===== config.mk =====
export PLATFORM = ihp-sg13g2
export DESIGN_NAME = branch_resolver
export DESIGN_NICKNAME = d
export VERILOG_FILES = /design/src/rtl/branch_resolver.sv
export SDC_FILE = /design/constraint.sdc
export NUM_CORES = 1
export LEC_CHECK = 0
export BUFFER_PORTS_ARGS = -buffer_cell sg13g2_buf_2
export CORE_MARGIN = 20
export CORE_UTILIZATION = 30
export CTS_BUF_LIST = sg13g2_buf_2
export DETAILED_ROUTE_END_ITERATION = 7
export PLACE_DENSITY_LB_ADDON = 0.05
export SYNTH_ARGS = -nofsm -noshare
export SYNTH_HDL_FRONTEND = slang
export SYNTH_SLANG_ARGS = --single-unit

===== constraint.sdc =====
create_clock -name clock -period 3 [get_ports clock]
set_input_delay 0.15 -clock clock [delete_from_list [all_inputs] [get_ports clock]]
set_output_delay 0.15 -clock clock [all_outputs]
set_load 0.01 [all_outputs]

===== src/rtl/branch_resolver.sv =====
// Branch-resolution stage around the external 32-bit comparator: registers one
// branch, samples the comparator, checks the prediction and hands the result to writeback.
module branch_resolver #(
    parameter int unsigned FLUSH_CYCLES = 2
) (
    input  logic        clock,
    input  logic        reset,
    input  logic        in_valid,
    output logic        in_ready,
    input  logic [31:0] in_pc,
    input  logic [31:0] in_offset,
    input  logic [31:0] in_a,
    input  logic [31:0] in_b,
    input  logic [2:0]  in_op,
    input  logic        in_pred_taken,
    output logic [31:0] cmp_a,
    output logic [31:0] cmp_b,
    output logic [2:0]  cmp_op,
    input  logic        cmp_out,
    output logic        redirect_valid,
    output logic [31:0] redirect_pc,
    output logic        flush,
    output logic        out_valid,
    input  logic        out_ready,
    output logic        out_taken,
    output logic [31:0] out_target,
    output logic [15:0] mispredict_count
);

    localparam logic [1:0] ST_IDLE    = 2'd0;
    localparam logic [1:0] ST_COMPARE = 2'd1;
    localparam logic [1:0] ST_RESOLVE = 2'd2;
    localparam logic [1:0] ST_HOLD    = 2'd3;

    localparam logic [3:0]  FLUSH_LOAD = 4'(FLUSH_CYCLES);
    localparam logic [15:0] COUNT_MAX  = 16'hFFFF;

    logic [1:0]  state_reg;
    logic [1:0]  state_next;

    logic [31:0] pc_reg;
    logic [31:0] offset_reg;
    logic [31:0] a_reg;
    logic [31:0] b_reg;
    logic [2:0]  op_reg;
    logic        pred_reg;

    logic        taken_reg;
    logic [31:0] target_reg;
    logic [3:0]  flush_cnt_reg;
    logic [15:0] mispredict_count_reg;

    logic        accept;
    logic        in_compare;
    logic        mispredict_now;
    logic [31:0] fallthrough_pc;
    logic [31:0] branch_pc;
    logic [31:0] resolved_target;

    assign accept     = (state_reg == ST_IDLE) && in_valid;
    assign in_compare = (state_reg == ST_COMPARE);

    // Both candidate targets are formed from registered operands; cmp_out only selects.
    assign fallthrough_pc  = pc_reg + 32'd4;
    assign branch_pc       = fallthrough_pc + (offset_reg << 2);
    assign resolved_target = cmp_out ? branch_pc : fallthrough_pc;
    assign mispredict_now  = in_compare && (cmp_out != pred_reg);

    always_comb begin
        state_next = state_reg;
        case (state_reg)
            ST_IDLE:    if (in_valid) state_next = ST_COMPARE;
            ST_COMPARE: state_next = ST_RESOLVE;
            ST_RESOLVE: state_next = out_ready ? ST_IDLE : ST_HOLD;
            ST_HOLD:    if (out_ready) state_next = ST_IDLE;
            default:    state_next = ST_IDLE;
        endcase
    end

    always_ff @(posedge clock) begin
        if (!reset) begin
            state_reg <= ST_IDLE;
        end else begin
            state_reg <= state_next;
        end
    end

    always_ff @(posedge clock) begin
        if (!reset) begin
            pc_reg     <= '0;
            offset_reg <= '0;
            a_reg      <= '0;
            b_reg      <= '0;
            op_reg     <= '0;
            pred_reg   <= 1'b0;
        end else if (accept) begin
            pc_reg     <= in_pc;
            offset_reg <= in_offset;
            a_reg      <= in_a;
            b_reg      <= in_b;
            op_reg     <= in_op;
            pred_reg   <= in_pred_taken;
        end
    end

    // Result registers only move at the end of COMPARE, so they hold through HOLD.
    always_ff @(posedge clock) begin
        if (!reset) begin
            taken_reg  <= 1'b0;
            target_reg <= '0;
        end else if (in_compare) begin
            taken_reg  <= cmp_out;
            target_reg <= resolved_target;
        end
    end

    // Loaded on the edge entering RESOLVE so flush rises together with redirect_valid.
    always_ff @(posedge clock) begin
        if (!reset) begin
            flush_cnt_reg <= '0;
        end else if (mispredict_now) begin
            flush_cnt_reg <= FLUSH_LOAD;
        end else if (flush_cnt_reg != 4'd0) begin
            flush_cnt_reg <= flush_cnt_reg - 4'd1;
        end
    end

    always_ff @(posedge clock) begin
        if (!reset) begin
            mispredict_count_reg <= '0;
        end else if (mispredict_now && (mispredict_count_reg != COUNT_MAX)) begin
            mispredict_count_reg <= mispredict_count_reg + 16'd1;
        end
    end

    // RESOLVE lasts exactly one cycle, which makes the redirect a single pulse.
    assign redirect_valid   = (state_reg == ST_RESOLVE) && (taken_reg != pred_reg);
    assign redirect_pc      = redirect_valid ? target_reg : 32'd0;

    assign in_ready         = (state_reg == ST_IDLE);
    assign out_valid        = (state_reg == ST_RESOLVE) || (state_reg == ST_HOLD);
    assign out_taken        = taken_reg;
    assign out_target       = target_reg;
    assign flush            = (flush_cnt_reg != 4'd0);
    assign mispredict_count = mispredict_count_reg;

    assign cmp_a  = a_reg;
    assign cmp_b  = b_reg;
    assign cmp_op = op_reg;

endmodule


==> results.yml, run 1 <==
floorplanning:
  die_area_mm2: 0.09621
  die_h_um: 310.2
  dieWidth_um: 310.2
  core_area_mm2: 0.07138
  boundaryPins: 289
  start_util_pct: 30.68
  taps: 0
  rows: 70
clocking:
  clkLatencyLatePin_ps: 500
  clock_path_buffers: 3
  cts_num_sinks: 185
  tritoncts: "done"
  root_buffer: "buf_2"
  htreeDepth: 5
  cts_made_buffers: 49
  clk_pin_slew_ps: 100
final_layout:
  fin_util_pct: 40.94
  num_antenna_cells: 0
  fin_nets: 2469
  final_cell_mix: "353 x buf_2, 259 x nand2_1, 239 x buf_1, 226 x a21oi_1, 185 x tiehi"
  final_common_cell: "buf_2"
  fin_cells: 2337
  drive_gt1_share_pct: 17.50
  area_delta_synth_final_pct: 33.43
place:
  dp.cells: 2115
  hpwl_mm: 49.08
  gp_congestion: 0.5786
  port_buffers: 286
min_path:
  min_from: "in_offset[6]"
  hold_depth: 4
  hold_end: "offset_reg[6]"
  hp-class: "in -> reg"
synth:
  synthTopCellsByArea: "dfrbpq_1 41%, a21oi_1 9.5%, nand2_1 8.7%"
  synth_area_per_cell_um2: 14.07
  synth_cells: 1556
  ys_ff_latch: 185
  yosysSeqAreaShare_pct: 41.39
  syn-cell-area_mm2: 0.02190
  yosys_warnings: 1
  ys_types: 40
  synth_top_area_share_pct: 41.39
  synth_top_area_cell: "dfrbpq_1"
grt:
  grt_pass1_wl_mm: 91.62
  overflow: 0
  antenna_found_initial: 1
  grtUsageTotal_pct: 8.114
  grt_pass1_vias: 13250
  grt_max_degree: 17
worst_setup_path:
  crit_buf_inv: 5
  cp.required_ps: 3380
  end_kind: "register"
  worstPathArrival_ps: 3270
  cp_slowest_cell: "dfrbpq_2"
  cp_top_family: "compound AO/OA/AOI/OAI gates"
  reg2reg_depth: 21
  cp_cell_sequence: "nand3_1 > buf_4 > buf_8 > o21ai_1 > a21o_1 > and4_2 > buf_1 > a21o_1 > a21oi_2 > a221oi_1 > o21ai_1 > buf_4 > buf_1 > a221oi_1 > nor2b_2 > a221oi_1 > o21ai_1 > xor2_1 > and3_1 > o21ai_1 > a21oi_1"
  critPathMaxFanout: 7
  cp_common_cell: "o21ai_1"
  cpPeakStageDelay_ps: 230
  reg2reg_to: "out_target[30]"
  r2r_slack_ps: 110
  critical_path_class: "reg -> reg"
  timing.rr.start: "pc_reg[2]"
  start_kind: "register"
route:
  drt-initial-drc-count: 463
  metal4_length_um: 824
  drcViolationCount: 0
  first_pass_iters: 4
  wl_metal3_mm: 27.80
  wl_metal2_mm: 32.06
  vias: 12550
  viasPerCell: 5.371
  routed_wl_mm: 60.70
  wl_per_cell_um: 25.97
  ant_nets: 0
timing:
  final.period_utilization_pct: 96.26
  drv_fanout: 1
  maxSlewViolCount: 0
  setup_viol: 0
  fmax_mhz: 346.3
  tightest_slew_ps: 541.2
  post-route-min-period_ps: 2888
  clock_skew_ps: 27.32
  rsz0062_at_grt: "yes"
  slew_headroom_pct: 78.42
  hold_viol: 0
power:
  power_leakage_nw: 2746
  max-vdd-ir-drop_v: 0.005427
  finalPower_mw: 5.471
  power_density_mw_per_mm2: 187.2
job:
  maxCapViolations: 0
run_status:
  status: "finished, violations left"
  violations: "fanout limit"
-- worst reg2reg max path: cells and delay by family, from the launching register on --
family                 cells  stage delay [ps]
buffers and inverters      5              470
flip-flops                 1              230
AO/OA/AOI/OAI             11             1350
XOR/XNOR                   1              180
AND/OR/NAND/NOR            4              570
-- synthesized netlist by cell type, drive strengths merged --
cell type,number
a21o,17
a21oi,230
a221oi,14
a22oi,20
and2,50
and3,12
and4,7
buf,149
dfrbpq,185
inv,54
mux2,6
nand2,264
nand2b,19
nand3,178
nand3b,7
nand4,19
nor2,84
nor2b,8
nor3,31
nor4,15
o21ai,73
or2,6
or3,10
or4,1
tiehi,1
xnor2,72
xor2,24
-- per-layer routing --
layer	vias to the layer above	GRT usage, %	share of wire (%)
Metal2	5625	19.35	53
Metal3	142	13.65	46
Metal1	6783	-	-
Metal5	-	0	0.035
Metal4	2	0	1.4
-- where the power goes --
group / switching (mW) / internal [mW]
sequential: 0.0886 / 3.49
clock: 0.611 / 0.333
combinational: 0.524 / 0.416
total: 1.22 / 4.24
-- through the flow --
stage	setup TNS [ps]	hold WS (ps)	setup WS, ps	cell area [um2]
global placement	-78.00	280.5	-39.76	26090
finish	0	198.6	112.2	29220
CTS	0	1.659	2.791	28880
global route	-387.0	76.76	-128.0	29220
floorplan	0	259.3	235.1	23230
detailed placement	-170.0	289.0	-61.31	26090
-- logic make-up (layout without fill, tap and decap cells) --
family,after synthesis,after routing,synth area share (%)
AO/OA/AOI/OAI,354,354,15.47
XOR/XNOR,96,96,6.364
buffers and inverters,203,800,8.452
flip-flops,185,185,41.39
multiplexers,6,6,0.4972
other,1,185,0.03314
AND/OR/NAND/NOR,711,711,27.80
-- how the worst max path moves through the flow --
| stage | startpoint | end | slack (ps) | depth (start not counted) |
|---|---|---|---|---|
| CTS | pc_reg[4] | out_target[27] | 3 | 21 |
| floorplan | pc_reg[2] | out_target[31] | 240 | 19 |
| global placement | pc_reg[3] | out_target[28] | -40 | 20 |
| detailed placement | pc_reg[4] | out_target[30] | -60 | 18 |
| finish | pc_reg[2] | out_target[30] | 110 | 21 |
| global route | pc_reg[2] | out_target[30] | -130 | 21 |
-- layout make-up --
type / count / area (um2)
clock buffers: 49 / 444.5
clock inverters: 7 / 38.10
repair buffers: 690 / 6897
inverters: 54 / 303.0
fillers: 4678 / 42160
multi-input cells: 1167 / 11120
tie cells: 185 / 1343
flip-flops and latches: 185 / 9076
-- timing repair --
| action | in CTS | in global routing |
|---|---|---|
| setup buffers | 4 | 23 |
| endpoints found under the hold margin | 137 | 2 |
| hold buffers | 138 | 1 |
| endpoints found under the setup margin | 7 | 13 |
| gates resized for setup | 3 | 34 |
| pin swaps | 4 | 41 |
(Power assumes the default switching activity.)
==> run 2: changes to the inputs <==
--- a/config.mk
+++ b/config.mk
@@ -6,10 +6,12 @@
 export NUM_CORES = 1
 export LEC_CHECK = 0
 export BUFFER_PORTS_ARGS = -buffer_cell sg13g2_buf_2
+export CORE_ASPECT_RATIO = 0.8
 export CORE_MARGIN = 20
 export CORE_UTILIZATION = 30
 export CTS_BUF_LIST = sg13g2_buf_2
 export DETAILED_ROUTE_END_ITERATION = 7
+export MAX_ROUTING_LAYER = Metal4
 export PLACE_DENSITY_LB_ADDON = 0.05
 export SYNTH_ARGS = -nofsm -noshare
 export SYNTH_HDL_FRONTEND = slang
==> results.yml, run 2 (synthesis results as in run 1) <==
route:
  wl_metal3_mm: 30.81
  drcViolationCount: 0
  drt-initial-drc-count: 482
  vias: 12580
  first_pass_iters: 5
  metal4_length_um: 414
  routed_wl_mm: 61.81
  wl_per_cell_um: 26.26
  ant_nets: 0
  viasPerCell: 5.346
  wl_metal2_mm: 30.58
floorplanning:
  core_area_mm2: 0.07178
  die_h_um: 281.7
  die_area_mm2: 0.09634
  start_util_pct: 30.51
  taps: 0
  dieWidth_um: 342.1
  rows: 63
  boundaryPins: 289
worst_setup_path:
  end_kind: "register"
  worstPathArrival_ps: 3320
  r2r_slack_ps: 80
  cp_cell_sequence: "nand3_1 > buf_4 > buf_4 > nor4_2 > and4_2 > buf_1 > nand2_1 > a221oi_1 > a21oi_1 > o21ai_1 > nand3_1 > buf_4 > a21o_1 > nor3_1 > a221oi_1 > buf_1 > a22oi_1 > and3_1 > a21oi_1 > nor4_1 > a21oi_1"
  cp.required_ps: 3400
  critical_path_class: "reg -> reg"
  cpPeakStageDelay_ps: 260
  cp_slowest_cell: "a221oi_1"
  critPathMaxFanout: 7
  start_kind: "register"
timing:
  rsz0062_at_grt: "yes"
  fmax_mhz: 342.2
  slew_headroom_pct: 62.33
  drv_fanout: 1
  setup_viol: 0
  tightest_slew_ps: 944.6
  hold_ws_ps: 53.63
  clock_skew_ps: 19.21
  post-route-min-period_ps: 2923
  maxSlewViolCount: 0
  final.period_utilization_pct: 97.42
  hold_viol: 0
power:
  p_seq_share_pct: 65.3
  max-vdd-ir-drop_v: 0.002296
  clock_power_share_pct: 17.4
  swShare_pct: 22.60
  combPwrFrac_pct: 17.3
  p_sw_mw: 1.241
  power_leakage_nw: 2763
  power_density_mw_per_mm2: 187.1
  p_int_mw: 4.247
grt:
  grt_pass1_wl_mm: 92.57
  grt_pass1_vias: 13580
  grt_max_degree: 17
  antenna_found_initial: 1
  grtUsageTotal_pct: 11.31
  overflow: 0
final_layout:
  fin_util_pct: 40.89
  fillers: 4698
  drive_gt1_share_pct: 17.64
  final_common_cell: "buf_2"
  fin_cells: 2354
  fin_nets: 2485
  final_area_mm2: 0.02935
  area_delta_synth_final_pct: 34.04
  final_cell_mix: "358 x buf_2, 263 x nand2_1, 248 x buf_1, 224 x a21oi_1, 185 x tiehi"
place:
  gp_congestion: 0.7067
  port_buffers: 286
  hpwl_mm: 49.54
  dp.cells: 2137
  placed_cell_area_mm2: 0.02624
clocking:
  htreeDepth: 5
  clk_pin_slew_ps: 90
  cts_made_buffers: 49
  clkLatencyLatePin_ps: 510
  clock_path_buffers: 3
  cts_num_sinks: 185
  root_buffer: "buf_2"
  tritoncts: "done"
run_status:
  violations: "fanout limit"
  status: "finished, violations left"
min_path:
  hp-class: "in -> reg"
job:
  maxCapViolations: 0
## run 2: changes by cell type in the layout (fill, tap and decap cells not counted), moves of 3 or more
cell and change:
nor4_1 +3, nand2_2 -4, buf_1 +9, nand2_1 +4, nor4_2 -3, buf_2 +5
## run 2: final cells by class
cell class,count,area [um2],area share (%)
tie cells,185,1343,4.574
clock buffers,49,444.5,1.514
inverters,54,303.0,1.032
flip-flops and latches,185,9074,30.91
clock inverters,7,38.10,0.1298
multi-input cells,1167,11090,37.79
diodes,1,5.443,0.01854
repair buffers,706,7051,24.02
## run 2: routing by layer
layer,GRT usage (%),vias to the layer above,part of all wire [%]
Metal1,-,6826,-
Metal2,17.98,5666,49
Metal3,15.01,92,50
Metal4,0,0,0.67
Metal5,-,-,0
## run 2: timing repair
| item | 4_1_cts | 5_1_grt |
|---|---|---|
| pin swaps | 1 | 48 |
| setup buffers | 0 | 24 |
| endpoints found under the hold margin | 138 | 1 |
| endpoints found under the setup margin | 1 | 12 |
| resized for setup | 2 | 42 |
| hold buffers | 136 | 1 |
## run 2: power groups by stage
stage          sequential, mW  combinational [mW]  clock [mW]
6_report                 3.58               0.952       0.956
3_5_place_dp             3.65               0.832           0
3_3_place_gp             3.65               0.831           0
4_1_cts                  3.58               0.948        1.00
2_1_floorplan            3.62               0.541           0
5_1_grt                  3.59                1.07        1.10
## run 2: path summary, 6_finish.rpt
check / from / to / cells past startpoint
worst max-delay path: pc_reg[4] / out_target[28] / 21
worst min-delay path: cmp_out / out_target[14] / 5
worst max register to register: pc_reg[4] / out_target[28] / 21
worst min register to register: pc_reg[0] / out_target[0] / 2
## run 2: worst max-delay path: cells and delay by family, from the launching register on
kind | cells | cell delay [ps]
AO/OA/AOI/OAI | 8 | 1000
flip-flops | 1 | 220
buffers and inverters | 5 | 490
AND/OR/NAND/NOR | 8 | 1090
## run 2: per-stage QoR
stage          worst slack, ps  power, mW  setup TNS (ps)
2_1_floorplan            235.1      4.162               0
3_3_place_gp            -4.762      4.482          -4.762
3_5_place_dp             16.15      4.486               0
4_1_cts                 0.3193      5.529               0
5_1_grt                 -109.8      5.755          -817.2
6_report                 77.31      5.491               0
==> run 3: changes to the inputs <==
--- a/config.mk
+++ b/config.mk
@@ -8,11 +8,12 @@
 export BUFFER_PORTS_ARGS = -buffer_cell sg13g2_buf_2
 export CORE_ASPECT_RATIO = 0.8
 export CORE_MARGIN = 20
-export CORE_UTILIZATION = 30
+export CORE_UTILIZATION = 55
 export CTS_BUF_LIST = sg13g2_buf_2
 export DETAILED_ROUTE_END_ITERATION = 7
 export MAX_ROUTING_LAYER = Metal4
 export PLACE_DENSITY_LB_ADDON = 0.05
+export RECOVER_POWER = 50
 export SYNTH_ARGS = -nofsm -noshare
 export SYNTH_HDL_FRONTEND = slang
 export SYNTH_SLANG_ARGS = --single-unit
==> results.yml, run 3 (synthesis results as in run 1) <==
route:
  drt-initial-drc-count: 748
  ant_nets: 0
  first_pass_iters: 5
  vias: 13200
  routed_wl_mm: 59.00
  viasPerCell: 5.786
  drcViolationCount: 0
  wl_per_cell_um: 25.87
final_layout:
  fin_util_pct: 73.62
  area_delta_synth_final_pct: 30.19
  fillers: 1884
  multi_input_area_mm2: 0.01112
  final_cell_mix: "313 x buf_1, 262 x nand2_1, 230 x buf_2, 226 x a21oi_1, 185 x tiehi"
  fin_nets: 2412
  register_area_mm2: 0.009074
  final_common_cell: "buf_1"
  drive_gt1_share_pct: 12.19
grt:
  grtUsageTotal_pct: 18.26
  antenna_found_initial: 1
  grt_pass1_vias: 13300
  grt_pass1_wl_mm: 90.30
  grt_max_degree: 17
  overflow: 0
timing:
  fin_ws_ps: 166.6
  slew_headroom_pct: 75.16
  rsz0062_at_grt: "yes"
  fmax_mhz: 352.9
  setup_viol: 0
  post-route-min-period_ps: 2833
  final.period_utilization_pct: 94.45
  clock_skew_ps: 32.49
  drv_fanout: 1
  tightest_slew_ps: 622.9
  setup-tns-final_ps: 0
  hold_viol: 0
  maxSlewViolCount: 0
floorplanning:
  die_h_um: 218.5
  core_area_mm2: 0.03873
  die_area_mm2: 0.05748
  dieWidth_um: 263.1
  boundaryPins: 289
  start_util_pct: 56.55
  taps: 0
  rows: 46
place:
  port_buffers: 286
  gp_congestion: 0.7839
  preCtsSetupSlack_ps: 16.02
  hpwl_mm: 43.32
power:
  power_density_mw_per_mm2: 191.4
  swShare_pct: 22.76
  p_seq_share_pct: 65.8
  clock_power_share_pct: 17.3
  p_int_mw: 4.213
  power_leakage_nw: 789.5
  p_sw_mw: 1.242
  max-vdd-ir-drop_v: 0.004837
  combPwrFrac_pct: 16.9
worst_setup_path:
  worstPathArrival_ps: 3170
  reg2reg_to: "out_target[28]"
  critical_path_class: "reg -> reg"
  cp.required_ps: 3340
  critPathMaxFanout: 6
  end_kind: "register"
  timing.rr.start: "pc_reg[2]"
  r2r_slack_ps: 170
  start_kind: "register"
  reg2reg_depth: 20
clocking:
  cts_made_buffers: 49
  htreeDepth: 5
  root_buffer: "buf_2"
  clock_path_buffers: 3
  clk_pin_slew_ps: 90
  cts_num_sinks: 185
  tritoncts: "done"
  clkLatencyLatePin_ps: 460
min_path:
  hold_depth: 4
  hp-class: "in -> reg"
  min_from: "in_valid"
  hold_end: "pc_reg[7]"
job:
  maxCapViolations: 0
run_status:
  status: "finished, violations left"
  violations: "fanout limit"
[run 3: changes by cell type in the layout (fill, tap and decap cells not counted), sizes merged]
cell / previous run / this run
buf: 618 / 547
dlygate4sd3: 137 / 135
[run 3: cell type report]
class                      instances  area share [%]
antenna                            1         0.01909
inverter                          54           1.063
tie                              185           4.709
clock inverter                     7          0.1336
timing repair buffer             633           21.70
clock buffer                      49           1.559
multi-input combinational       1167           38.99
sequential                       185           31.83
[run 3: power groups by stage]
stage                     sequential (mW)  combinational, mW  clock [mW]
after floorplan                      3.62              0.541           0
after global placement               3.65              0.763           0
after detailed placement             3.65              0.778           0
after CTS                            3.58              0.892       0.945
after global routing                 3.59               1.01        1.05
final                                3.59              0.924       0.944
[run 3: worst max-delay path: stages, from the launching register on]
cell and delay [ps]:
dfrbpq_2 240, nand3_1 110, buf_4 120, nor4_2 160, buf_2 140, nand4_1 190, nor4_2 160, buf_2 140
xnor2_1 130, a21oi_1 110, a21oi_2 110, buf_1 130, nand3_1 80, o21ai_1 130, a221oi_1 80, buf_2 110
o21ai_1 70, a21o_1 160, a21oi_1 80, nor4_2 170, a21oi_1 80
[run 3: what timing repair did]
action,in CTS,in global routing
hold buffers,135,0
endpoints found under the setup margin,5,13
hold endpoints to repair,135,0
setup buffers,4,28
pin swaps,3,29
resized for setup,2,34
[run 3: how the worst max path moves through the flow]
stage	start	end	slack [ps]
6_report	pc_reg[2]	out_target[28]	170
3_3_place_gp	pc_reg[4]	out_target[27]	100
4_1_cts	pc_reg[4]	out_target[27]	-4
2_1_floorplan	pc_reg[2]	out_target[31]	240
3_5_place_dp	pc_reg[4]	out_target[27]	20
5_1_grt	pc_reg[2]	out_target[27]	-70
[run 3: through the flow]
stage / hold WS (ps) / total power, mW / area [um2] / std cells
2_1_floorplan: 259.3 / 4.162 / 23230 / 1740
4_1_cts: 53.92 / 5.420 / 28330 / 2252
3_3_place_gp: 281.3 / 4.411 / 25600 / 2057
5_1_grt: 31.00 / 5.657 / 28510 / 2281
3_5_place_dp: 291.2 / 4.432 / 25600 / 2057
6_report: 70.07 / 5.456 / 28510 / 2281
[run 3: routing by layer]
metal	part of all wire, %	routed length (um)	global-route usage, %
Metal3	46	26960	21.59
Metal2	50	29570	31.86
Metal5	0	0	-
Metal4	4.2	2476	0.4230
